==> src/rtl/bsg_nonsynth_dramsim3_ch_router.sv <==
// Channel router for DRAMSim3 channel models.
//
// Takes one request stream (v_i/ready_o) carrying global byte addresses,
// decodes the channel index according to address_mapping_p, strips the
// channel bits out of the address and buffers each request in a per-channel
// FIFO. Per-channel read responses are merged back into a single stream by a
// round-robin arbiter feeding a one-entry output register.
//
// Ports:
//   clk_i, reset_n_i         clock, asynchronous active-low reset
//   v_i .. mask_i, ready_o   incoming request (accepted on v_i & ready_o)
//   ch_*_o, ch_yumi_i        per-channel request heads, consumed by ch_yumi_i
//   ch_resp_*                per-channel read responses, taken by ch_resp_yumi_o
//   resp_*                   merged response stream, consumed by resp_yumi_i
//
// address_mapping_p encodings:
//   0 = e_ro_ra_bg_ba_co_ch, 1 = e_ro_ra_bg_ba_ch_co, 2 = e_ro_ch_ra_ba_bg_co
module bsg_nonsynth_dramsim3_ch_router #(
  parameter int unsigned channel_addr_width_p = 16,
  parameter int unsigned data_width_p         = 32,
  parameter int unsigned num_channels_p       = 1,
  parameter int unsigned num_columns_p        = 1024,
  parameter int unsigned num_rows_p           = 1024,
  parameter int unsigned num_ba_p             = 4,
  parameter int unsigned num_bg_p             = 4,
  parameter int unsigned num_ranks_p          = 1,
  parameter int unsigned address_mapping_p    = 0,
  parameter int unsigned fifo_els_p           = 2,
  parameter int unsigned debug_p              = 0,
  localparam int unsigned lg_ch_lp      = (num_channels_p > 1) ? $clog2(num_channels_p) : 1,
  localparam int unsigned addr_width_lp = $clog2(num_channels_p) + channel_addr_width_p,
  localparam int unsigned mask_width_lp = data_width_p >> 3
) (
  input  logic                                         clk_i,
  input  logic                                         reset_n_i,

  input  logic                                         v_i,
  input  logic                                         write_not_read_i,
  input  logic [addr_width_lp-1:0]                     addr_i,
  input  logic [data_width_p-1:0]                      data_i,
  input  logic [mask_width_lp-1:0]                     mask_i,
  output logic                                         ready_o,

  output logic [num_channels_p-1:0]                    ch_v_o,
  output logic [num_channels_p-1:0]                    ch_write_not_read_o,
  output logic [num_channels_p*channel_addr_width_p-1:0] ch_addr_o,
  output logic [num_channels_p*data_width_p-1:0]       ch_data_o,
  output logic [num_channels_p*mask_width_lp-1:0]      ch_mask_o,
  input  logic [num_channels_p-1:0]                    ch_yumi_i,

  input  logic [num_channels_p-1:0]                    ch_resp_v_i,
  input  logic [num_channels_p*data_width_p-1:0]       ch_resp_data_i,
  output logic [num_channels_p-1:0]                    ch_resp_yumi_o,

  output logic                                         resp_v_o,
  output logic [data_width_p-1:0]                      resp_data_o,
  output logic [lg_ch_lp-1:0]                          resp_ch_o,
  input  logic                                         resp_yumi_i
);

  localparam int unsigned e_ro_ra_bg_ba_co_ch = 0;
  localparam int unsigned e_ro_ra_bg_ba_ch_co = 1;

  localparam int unsigned ch_bits_lp = $clog2(num_channels_p);
  localparam int unsigned bo_lp      = (mask_width_lp > 1) ? $clog2(mask_width_lp) : 1;
  localparam int unsigned lg_co_lp   = $clog2(num_columns_p);
  localparam int unsigned lg_bg_lp   = $clog2(num_bg_p);
  localparam int unsigned lg_ba_lp   = $clog2(num_ba_p);
  localparam int unsigned lg_ra_lp   = $clog2(num_ranks_p);

  // Bit position of the lowest channel bit in the global address.
  localparam int unsigned ch_pos_lp =
      (address_mapping_p == e_ro_ra_bg_ba_co_ch) ? bo_lp :
      (address_mapping_p == e_ro_ra_bg_ba_ch_co) ? bo_lp + lg_co_lp :
      bo_lp + lg_co_lp + lg_bg_lp + lg_ba_lp + lg_ra_lp;

  localparam int unsigned entry_w_lp = 1 + channel_addr_width_p + data_width_p + mask_width_lp;
  localparam int unsigned ptr_w_lp   = $clog2(fifo_els_p);
  localparam int unsigned cnt_w_lp   = $clog2(fifo_els_p + 1);

  // Channel-local address: channel bits squeezed out, byte offset zeroed.
  function automatic logic [channel_addr_width_p-1:0] unmap(input logic [addr_width_lp-1:0] a);
    logic [channel_addr_width_p-1:0] r;
    r = '0;
    for (int i = 0; i < int'(channel_addr_width_p); i++) begin
      if (i < int'(bo_lp))          r[i] = 1'b0;
      else if (i < int'(ch_pos_lp)) r[i] = a[i];
      else                          r[i] = a[i + int'(ch_bits_lp)];
    end
    return r;
  endfunction

  // ---------------- request path ----------------
  logic [lg_ch_lp-1:0]       req_ch;
  logic [entry_w_lp-1:0]     wr_entry;
  logic [num_channels_p-1:0] full, empty;

  if (num_channels_p == 1) begin : g_one_ch
    assign req_ch = '0;
  end else begin : g_multi_ch
    assign req_ch = lg_ch_lp'(addr_i >> ch_pos_lp);
  end

  assign wr_entry = {write_not_read_i, unmap(addr_i), data_i, mask_i};
  // No credit for a same-cycle dequeue: a full FIFO always stalls.
  assign ready_o  = ~full[req_ch];

  for (genvar c = 0; c < int'(num_channels_p); c++) begin : g_fifo
    logic [entry_w_lp-1:0] mem_q [fifo_els_p];
    logic [ptr_w_lp-1:0]   rd_q, wr_q;
    logic [cnt_w_lp-1:0]   cnt_q;
    logic                  enq, deq;

    assign full[c]  = (cnt_q == cnt_w_lp'(fifo_els_p));
    assign empty[c] = (cnt_q == '0);
    assign enq      = v_i & ~full[c] & (req_ch == lg_ch_lp'(c));
    assign deq      = ch_yumi_i[c] & ~empty[c];

    always_ff @(posedge clk_i or negedge reset_n_i) begin
      if (!reset_n_i) begin
        rd_q  <= '0;
        wr_q  <= '0;
        cnt_q <= '0;
      end else begin
        if (enq) wr_q <= (wr_q == ptr_w_lp'(fifo_els_p - 1)) ? '0 : wr_q + 1'b1;
        if (deq) rd_q <= (rd_q == ptr_w_lp'(fifo_els_p - 1)) ? '0 : rd_q + 1'b1;
        if (enq && !deq)      cnt_q <= cnt_q + 1'b1;
        else if (!enq && deq) cnt_q <= cnt_q - 1'b1;
      end
    end

    // Storage needs no reset; the occupancy count alone defines validity.
    always_ff @(posedge clk_i) begin
      if (enq) mem_q[wr_q] <= wr_entry;
    end

    assign ch_v_o[c] = ~empty[c];
    assign {ch_write_not_read_o[c],
            ch_addr_o[c*channel_addr_width_p +: channel_addr_width_p],
            ch_data_o[c*data_width_p +: data_width_p],
            ch_mask_o[c*mask_width_lp +: mask_width_lp]} = mem_q[rd_q];
  end

  // ---------------- response path ----------------
  logic                    resp_v_q;
  logic [data_width_p-1:0] resp_data_q;
  logic [lg_ch_lp-1:0]     resp_ch_q, ptr_q, ptr_next, gnt;
  logic                    found, load_en, do_grant;

  assign load_en  = ~resp_v_q | resp_yumi_i;
  assign do_grant = load_en & found;

  // First requesting channel at or after the priority pointer, wrapping.
  always_comb begin
    int unsigned idx;
    found = 1'b0;
    gnt   = '0;
    for (int unsigned i = 0; i < num_channels_p; i++) begin
      idx = (int'(ptr_q) + i) % num_channels_p;
      if (!found && ch_resp_v_i[idx]) begin
        found = 1'b1;
        gnt   = lg_ch_lp'(idx);
      end
    end
  end

  assign ptr_next = (gnt == lg_ch_lp'(num_channels_p - 1)) ? '0 : gnt + 1'b1;

  always_comb begin
    ch_resp_yumi_o = '0;
    if (do_grant && reset_n_i) ch_resp_yumi_o[gnt] = 1'b1;
  end

  always_ff @(posedge clk_i or negedge reset_n_i) begin
    if (!reset_n_i) begin
      resp_v_q    <= 1'b0;
      resp_data_q <= '0;
      resp_ch_q   <= '0;
      ptr_q       <= '0;
    end else if (load_en) begin
      resp_v_q <= found;
      if (found) begin
        resp_data_q <= ch_resp_data_i[gnt*data_width_p +: data_width_p];
        resp_ch_q   <= gnt;
        ptr_q       <= ptr_next;
      end
    end
  end

  assign resp_v_o    = resp_v_q;
  assign resp_data_o = resp_data_q;
  assign resp_ch_o   = resp_ch_q;

`ifndef SYNTHESIS
  yumi_legal: assert property (@(posedge clk_i) disable iff (!reset_n_i)
      (ch_yumi_i & ~ch_v_o) == '0)
    else $error("ch_router: ch_yumi_i=%b while ch_v_o=%b", ch_yumi_i, ch_v_o);

  always_ff @(posedge clk_i) begin
    if (debug_p != 0 && reset_n_i) begin
      if (v_i && ready_o)
        $display("ch_router: enq ch=%0d we=%b addr=%h", req_ch, write_not_read_i, addr_i);
      if (do_grant)
        $display("ch_router: resp grant ch=%0d", gnt);
    end
  end
`endif

endmodule

==> config.mk <==
export PLATFORM = ihp-sg13g2
export DESIGN_NAME = bsg_nonsynth_dramsim3_ch_router
export DESIGN_NICKNAME = d
export VERILOG_FILES = /design/src/rtl/bsg_nonsynth_dramsim3_ch_router.sv
export SDC_FILE = /design/constraint.sdc
export NUM_CORES = 1
export LEC_CHECK = 0
export BUFFER_PORTS_ARGS = -buffer_cell sg13g2_buf_4
export CAP_MARGIN = 15
export CORE_MARGIN = 20
export CORE_UTILIZATION = 25
export DETAILED_ROUTE_END_ITERATION = 12
export PLACE_DENSITY_LB_ADDON = 0.2
export SETUP_SLACK_MARGIN = 0.05
export SLEW_MARGIN = 20
export SYNTH_ARGS = -nofsm -noshare
export SYNTH_HDL_FRONTEND = slang
export SYNTH_SLANG_ARGS = --single-unit
export TNS_END_PERCENT = 1
==> constraint.sdc <==
create_clock -name clk_i -period 2.2 [get_ports clk_i]
set_input_delay 0.11 -clock clk_i [delete_from_list [all_inputs] [get_ports clk_i]]
set_output_delay 0.11 -clock clk_i [all_outputs]
set_load 0.005 [all_outputs]
==> results.md, run 1 <==
- RSZ-0062 raised after global routing: no
- Final slew viol count: 0
- Metal3 wire len: 11.37 mm
- Initial antenna violation count: 0
- Slew headroom: 86.55%
- Vias in the first global route: 4,736
- Yosys Warn Count: 1
- N_diodes: 0
- Die height: 249.3 µm
- Max cap viols: 0
- Avg Inst Size Synth: 29.19 µm²
- Flop-to-flop setup slack: 0.82 ns
- Kind of critical path: flop to output port
- Via count: 4,016
- Crit-path cells: buf_1, buf_1, mux2_1, buf_4
- Die ar.: 62,130 µm²
- N_taps: 0
- Worst EP arrival: 1.48 ns
- Total Nets Final: 897
- Clock latency on the worst-skew pair: 0.36 ns
- CTS tree: built
- Setup ws final: 0.6060 ns
- Dpl cell area: 14,000 µm²
- Overflow after GRT: 0
- Overall Power: 11.28 mW
- Critical path origin: g_fifo[0].rd_q
- Final core occ: 39.88%
- Worst Skew: 0.004715 ns
- #FFs+latches synth: 139
- Reg clk slew, reported paths: 0.03 ns
- Routed len/inst: 29.03 µm
- I/O Buffers: 175
- Period utilization: 72.46%
- CP max stage delay: 0.28 ns
- Setup TNS: 0 ns
- RD Place Congestion: 0.5433
- Clock root cell: buf_8
- Syn Inst Count: 375
- Layout area overhead: 55.25%
- Place WS: 0.7733 ns
- Pins over their fanout limit: 1
- HPWL Detailed: 17.73 mm
- DR vias/cell: 4.928
- Status: complete, but fails checks
- Hold Path Class: primary input to flop
- Largest net degree at the start of global routing: 17
- Detailed Route Iter0 Violations: 102
- Fmax: 627.3 MHz
- Cell repeated most along the worst path: buf_1
- Initial Util: 25.69%
- Power Dens Cells: 663.4 nW/µm²
- Pleak: 1768 nW
- Reg2reg path depth: 5
- Distinct cells, synth: 27
- Final routed DRC violation total: 0
- Final WL: 23.66 mm
- DR WL Metal4: 38 µm
- Boundary pin count: 181
- Final hold viol count: 0
- WL Metal2: 12.26 mm
- Clock tree sinks: 139
- Area of the core: 42,620 µm²
- Max FO, Critical Path: 8
- Rows: 54
- Slowest-stage cell, CP: dfrbpq_1
- Crit path capture type: output port
- Cell area after synthesis: 10,950 µm²
- Pre-Repair DR Iteration Count: 4
- Worst-case clock buffer depth: 3
- Global-route wire length before repair: 35.54 mm
- Num CTS Buffers: 49
- Slew @ Worst Pin: 0.3372 ns
- Reg-to-reg endpoint: g_fifo[0].mem_q[0][10]
- Die width: 249.3 µm
- CP required: 2.09 ns
- Worst setup SP type: flop
- Cts repair resizes: 0
- Share of cells above drive strength 1: 28.71%
- Final setup fails: 0
- Final instance area: 17,000 µm²
- Failing checks: max-fanout violations
- R2R Path Start: g_fifo[0].cnt_q[1]
- Worst vdd ir: 5.709 mV
- Tmin final: 1.594 ns
- Crit path to: ch_data_o[18]
- Global-route usage over all layers: 5.107%
- Seq/Total Area, Yosys: 62.20%
- Antenna-violating nets left: 0
- H-tree Lvls: 5
worst max-delay path, delay by kind of cell (launching register included):
family / cells / cell delay, ns
mux: 1 / 0.23
buf+inv: 3 / 0.61
flops: 1 / 0.28
metrics by stage:
stage | cells | hold slack, ns
2_1_floorplan | 478 | 0.1915
3_3_place_gp | 667 | 0.2807
3_5_place_dp | 667 | 0.2913
4_1_cts | 815 | 0.1928
5_1_grt | 815 | 0.2184
6_report | 815 | 0.2329
cells by family after synthesis:
group / Yosys count / share of synthesized area, %
buffers and inverters: 27 / 4.988
other: 2 / 0.1326
multiplexers: 185 / 30.68
AO/OA/AOI/OAI: 5 / 0.4143
AND/OR/NAND/NOR: 15 / 1.326
flip-flops: 139 / 62.20
XOR/XNOR: 2 / 0.2652
cells in the final DEF (no fill, tap or decap), drive strengths merged, types with 2 or more instances in the layout:
cell type      n
and3           2
nand2          3
nor2b          2
inv           13
a21oi          3
o21ai          2
nand2b         3
buf          263
dfrbpq       139
xnor2          2
dlygate4sd3   88
tiehi        102
mux2         185
tielo          3
worst min path at each step:
stage | from | end | slack [ns] | cells after the start
final | resp_yumi_i | resp_data_o[19] | 0.23 | 4
after global routing | resp_yumi_i | resp_data_o[19] | 0.22 | 4
after CTS | resp_yumi_i | resp_data_o[19] | 0.19 | 4
after detailed placement | ch_resp_v_i | resp_v_o | 0.29 | 2
after global placement | g_fifo[0].wr_q | g_fifo[0].wr_q | 0.28 | 1
after floorplan | ch_yumi_i | g_fifo[0].cnt_q[1] | 0.19 | 1
what timing repair did:
action / CTS / global route
setup buffers: 0 / 0
hold buffers: 88 / 0
endpoints found under the hold margin: 142 / 0
registers in the layout, summed over array words and instances (netlist names):
register / cells
g_fifo.cnt_q: 2
g_fifo.mem_q: 102
g_fifo.rd_q: 1
g_fifo.wr_q: 1
resp_data_o: 32
resp_v_o: 1
layer usage:
metal   track usage, %  part of all wire [%]
Metal4               0                  0.16
Metal2           11.94                    52
Metal3           8.799                    48
Metal5               0                     0
cell usage after synthesis (all sizes together):
| library cell | number | share of area (%) |
|---|---|---|
| nor2b | 2 | 0.20 |
| nor2 | 1 | 0.066 |
| inv | 2 | 0.15 |
| nand2 | 3 | 0.23 |
| dfrbpq | 139 | 62 |
| nand2b | 3 | 0.25 |
| or2 | 1 | 0.099 |
| and2 | 1 | 0.083 |
| a21oi | 3 | 0.25 |
| xnor2 | 2 | 0.27 |
| and3 | 2 | 0.23 |
| nand3 | 1 | 0.083 |
| mux2 | 185 | 31 |
| o21ai | 2 | 0.17 |
| tielo | 1 | 0.066 |
| nor3 | 1 | 0.083 |
| buf | 25 | 4.8 |
| tiehi | 1 | 0.066 |
where the power goes:
part / internal (mW) / switching, mW
Sequential: 4.82 / 0.355
Combinational: 2.05 / 0.954
Clock: 2.17 / 0.926
Total: 9.04 / 2.23
cell type report:
| type | instances | area, µm² |
|---|---|---|
| fill | 2508 | 25620 |
| sequential | 139 | 6809 |
| timing repair buffer | 302 | 4267 |
| multi-input combinational | 207 | 3578 |
| clock buffer | 49 | 1504 |
| tie | 105 | 762.0 |
| clock inverter | 11 | 59.88 |
| inverter | 2 | 16.33 |
No activity file was read; power rests on OpenSTA's default activity.
==> run 2: changes to the inputs <==
clock period = 1.63 ns   (was 2.2 ns; I/O delays follow)
==> results.md, run 2 (synthesis results as in run 1) <==
- Num CTS Buffers: 49
- Clock root cell: buf_8
- Max cap viols: 0
- Vias in the first global route: 4,702
- Largest net degree at the start of global routing: 17
- Reg clk slew, reported paths: 0.03 ns
- Worst vdd ir: 15.01 mV
- Period utilization: 86.19%
- CP required: 1.55 ns
- Clock latency on the worst-skew pair: 0.37 ns
- Place WS: 0.3504 ns
- Worst Skew: 0.006622 ns
- HPWL Detailed: 17.72 mm
- Overall Power: 15.26 mW
- Reg2reg path depth: 5
- Share of cells above drive strength 1: 29.12%
- Routed len/inst: 28.66 µm
- Worst-case clock buffer depth: 3
- Kind of critical path: flop to output port
- H-tree Lvls: 5
- Internal power: 12.23 mW
- P_sw: 3.022 mW
- Final hold viol count: 0
- RD Place Congestion: 0.5436
- Hold_buf cts: 88
- Rows: 54
- Die ar.: 62,130 µm²
- Final setup fails: 0
- Die width: 249.3 µm
- Reg with most FFs: g_fifo.mem_q
- Worst EP arrival: 1.32 ns
- Status: complete, but fails checks
- Instance count on the critical path: 4
- Post-CTS Setup Inserts: 0
- Boundary pin count: 181
- Via count: 3,979
- Slew headroom: 89.79%
- Final slew viol count: 0
- Min-Delay Path Depth: 4
- Global-route wire length before repair: 35.02 mm
- Worst setup SP type: flop
- Delay-heaviest family, CP: buffers and inverters
- Setup TNS: 0 ns
- I/O Buffers: 175
- Fmax: 711.8 MHz
- Overflow after GRT: 0
- Slowest-stage cell, CP: dfrbpq_1
- Max reg flops: 102
- Initial Util: 25.69%
- Most common cell after layout, fill and taps aside: mux2_1
- Final routed DRC violation total: 0
- Sequential power share: 45.8%
- DR vias/cell: 4.888
- Pleak: 1773 nW
- Area of the core: 42,620 µm²
- Total Nets Final: 896
- Failing checks: max-fanout violations
- Slew @ Worst Pin: 0.2560 ns
- Tmin final: 1.405 ns
- Clock tree sinks: 139
- Pins over their fanout limit: 1
- Detailed Route Iter0 Violations: 88
- RSZ-0062 raised after global routing: no
- Die height: 249.3 µm
- Most frequent cells in the layout: mux2_1 (184), buf_4 (175), dfrbpq_1 (139)
- Clock power share: 27.4%
- Setup ws final: 0.2250 ns
- Antenna-violating nets left: 0
- Initial antenna violation count: 0
- Pre-Repair DR Iteration Count: 4
- Dpl cell area: 14,020 µm²
- CP max stage delay: 0.30 ns
- CTS tree: built
- N_diodes: 0
- Combinational Power Share: 26.8%
- Crit-path cells: buf_8, buf_1, mux2_1, buf_4
- Hold Path Class: primary input to flop
- Final WL: 23.33 mm
- Max FO, Critical Path: 8
- Final instance area: 17,020 µm²
- Layout area overhead: 55.50%
- Global-route usage over all layers: 5.058%
- Power Dens Cells: 896.2 nW/µm²
- Switch share: 19.81%
- N_taps: 0
- Crit path capture type: output port
- Flop-to-flop setup slack: 0.38 ns
- Cts repair resizes: 0
- Buf+Inv Stages, Crit Path: 3
==> run 2: worst min-delay path: stages <==
cell and delay, ns:
buf_4 0.05, nand2b_1 0.12, nand2_2 0.13, mux2_1 0.12
==> run 2: path summary, 6_finish.rpt <==
check / end / from
max reg2reg: g_fifo[0].mem_q[0][45] / g_fifo[0].cnt_q[1]
max: ch_mask_o[0] / g_fifo[0].rd_q
max in group asynchronous: g_fifo[0].wr_q / reset_n_i
min: resp_data_o[0] / resp_yumi_i
min reg2reg: g_fifo[0].wr_q / g_fifo[0].wr_q
min in group asynchronous: resp_data_o[1] / reset_n_i
==> run 2: metrics by stage <==
stage                     instances  hold slack (ns)  utilization [%]
final                           814           0.1990            39.94
after global routing            814           0.1996            39.94
after CTS                       814           0.1619            39.94
after detailed placement        666           0.2609            32.90
after global placement          666           0.2597            32.90
after floorplan                 478           0.1630                -
==> run 2: power by group through the flow <==
stage	sequential (mW)	combinational [mW]	clock [mW]
floorplan	6.85	2.36	0
global placement	6.99	4.03	0
detailed placement	7.05	4.04	0
CTS	7.01	4.21	4.29
global route	7.11	4.46	4.47
finish	6.99	4.09	4.18
==> run 2: routing by layer <==
metal / wire length [µm] / share of wire (%) / GRT usage (%) / up-vias
Metal1: - / - / - / 2214
Metal2: 11720 / 50 / 11.56 / 1751
Metal3: 11550 / 49 / 8.920 / 14
Metal4: 56 / 0.24 / 0 / 0
Metal5: 0 / 0 / 0 / -
==> run 2: layout make-up <==
cell class | instances | area (µm²)
multi-input cells | 207 | 3578
fillers | 2492 | 25600
flip-flops and latches | 139 | 6809
clock inverters | 11 | 59.88
clock buffers | 49 | 1504
inverters | 2 | 16.33
repair buffers | 301 | 4295
tie cells | 105 | 762.0
==> run 3: changes to the inputs <==
CORE_ASPECT_RATIO = 1.5   (was not set)
==> results.md, run 3 (synthesis results as in run 1) <==
- Buf+Inv Stages, Crit Path: 3
- CP required: 1.55 ns
- Die width: 210.9 µm
- Most Crowded Layer GR: Metal2
- Pre-Repair DR Iteration Count: 4
- Setup TNS: 0 ns
- Share of cells above drive strength 1: 30.42%
- Layout Cells excl Fill: 812
- Final hold viol count: 0
- Combinational Power Share: 27.0%
- Reg clk slew, reported paths: 0.03 ns
- Global-route usage over all layers: 5.157%
- Clock power share: 27.3%
- Die height: 296.3 µm
- Antenna-violating nets left: 0
- Via count: 4,011
- Clock tree sinks: 139
- Global-route wire length before repair: 35.71 mm
- DR vias/cell: 4.940
- Worst setup SP type: flop
- Cell repeated most along the worst path: buf_4
- RD Place Congestion: 0.5588
- Final routed DRC violation total: 0
- Setup ws final: 0.2754 ns
- CTS tree: built
- Max FO, Critical Path: 8
- Final slew viol count: 0
- I/O Buffers: 175
- Area of the core: 43,160 µm²
- Post-CTS Setup Inserts: 0
- Instance count on the critical path: 4
- Slew @ Worst Pin: 0.2682 ns
- Hold Path Class: primary input to flop
- Layout area overhead: 56.03%
- Initial antenna violation count: 0
- N_taps: 0
- Power Dens Cells: 897.2 nW/µm²
- Fmax: 738.2 MHz
- Boundary pin count: 181
- GR Util Metal2: 12.72%
- Detailed Route Iter0 Violations: 81
- Worst EP arrival: 1.27 ns
- CP max stage delay: 0.34 ns
- Place WS: 0.2787 ns
- Most common cell after layout, fill and taps aside: mux2_1
- Most frequent cells in the layout: mux2_1 (184), buf_4 (178), dfrbpq_1 (139)
- Crit path capture type: output port
- HPWL Detailed: 17.52 mm
- Metal4 Usage GRT: 0%
- Worst-case clock buffer depth: 3
- Min-Delay Path Depth: 4
- Clock latency on the worst-skew pair: 0.37 ns
- Die ar.: 62,480 µm²
- FF/Latch Area: 6809 µm²
- Period utilization: 83.11%
- Rows: 67
- Placed insts: 663
- Clock root cell: buf_8
- RSZ-0062 raised after global routing: no
- Largest net degree at the start of global routing: 17
- P_sw: 3.032 mW
- Delay-heaviest family, CP: buffers and inverters
- N_diodes: 0
- Final WL: 23.51 mm
- Sequential power share: 45.7%
- Vias in the first global route: 4,780
- Kind of critical path: flop to output port
- Reg2reg path depth: 5
- H-tree Lvls: 5
- Final setup fails: 0
- Routed len/inst: 28.95 µm
- Internal power: 12.29 mW
- Crit-path cells: buf_8, buf_4, mux2_1, buf_4
- Initial Util: 25.37%
- Footprint of the multi-input gates: 3578 µm²
- Slew headroom: 89.31%
- Tmin final: 1.355 ns
- Max reg flops: 102
- Fill cells: 2,568
- Worst Skew: 0.005775 ns
- Switch share: 19.78%
- Num CTS Buffers: 49
- Pins over their fanout limit: 1
- Worst vdd ir: 6.343 mV
- Slowest-stage cell, CP: dfrbpq_1
- Max cap viols: 0
- Metal3 usage: 8.359%
- Total Nets Final: 894
- Overflow after GRT: 0
- Reg with most FFs: g_fifo.mem_q
- Pleak: 1798 nW
- Status: complete, but fails checks
- Failing checks: max-fanout violations
[run 3: changes by cell type in the layout (fill, tap and decap cells not counted)]
cell,delta
buf_1,-13
buf_2,+5
buf_4,+3
buf_8,+2
dlygate4sd3_1,+1
[run 3: per-layer routing]
layer	wire length (µm)	part of all wire, %
Metal4	25	0.11
Metal3	10540	45
Metal5	0	0
Metal2	12940	55
[run 3: power by group through the flow]
stage	registers (mW)	logic (mW)	clock network (mW)
after floorplan	6.85	2.36	0
after global placement	6.99	4.07	0
after detailed placement	7.06	4.08	0
after CTS	7.02	4.26	4.26
after global routing	7.12	4.48	4.44
final	7.01	4.14	4.18
[run 3: repair_timing]
action                                  CTS  global route
endpoints found under the hold margin   141             0
hold buffers                             89             0
gates resized for setup                   0             1
endpoints found under the setup margin    0             2
[run 3: area by class of cell]
| class | instances | share of cell area (%) |
|---|---|---|
| flip-flops and latches | 139 | 39.86 |
| repair buffers | 299 | 25.48 |
| multi-input cells | 207 | 20.95 |
| clock buffers | 49 | 8.805 |
| tie cells | 105 | 4.461 |
| clock inverters | 11 | 0.3505 |
| inverters | 2 | 0.09559 |
[run 3: through the flow]
stage               area [µm²]  util, %  power (mW)  hold WS (ns)
CTS                      17080    39.58       15.55        0.1767
global placement         14060    32.59       11.06        0.2553
finish                   17080    39.58       15.33        0.2119
global route             17080    39.58       16.04        0.1873
floorplan                11700        -       9.213        0.1630
detailed placement       14060    32.59       11.14        0.2594
[run 3: worst paths after layout]
| check | from | end | slack [ns] |
|---|---|---|---|
| worst max-delay path | g_fifo[0].rd_q | ch_addr_o[11] | 0.28 |
| worst min-delay path | resp_yumi_i | resp_data_o[11] | 0.21 |
| worst max register to register | g_fifo[0].cnt_q[1] | g_fifo[0].mem_q[0][25] | 0.31 |
| worst min register to register | g_fifo[0].wr_q | g_fifo[0].wr_q | 0.30 |
| max in group asynchronous | reset_n_i | resp_data_o[4] | 0.88 |
| min in group asynchronous | reset_n_i | resp_data_o[7] | 0.28 |
[run 3: tightest hold or removal path, stage by stage]
cell and delay, ns:
buf_4 0.05, nand2b_1 0.13, nand2_2 0.14, mux2_1 0.12
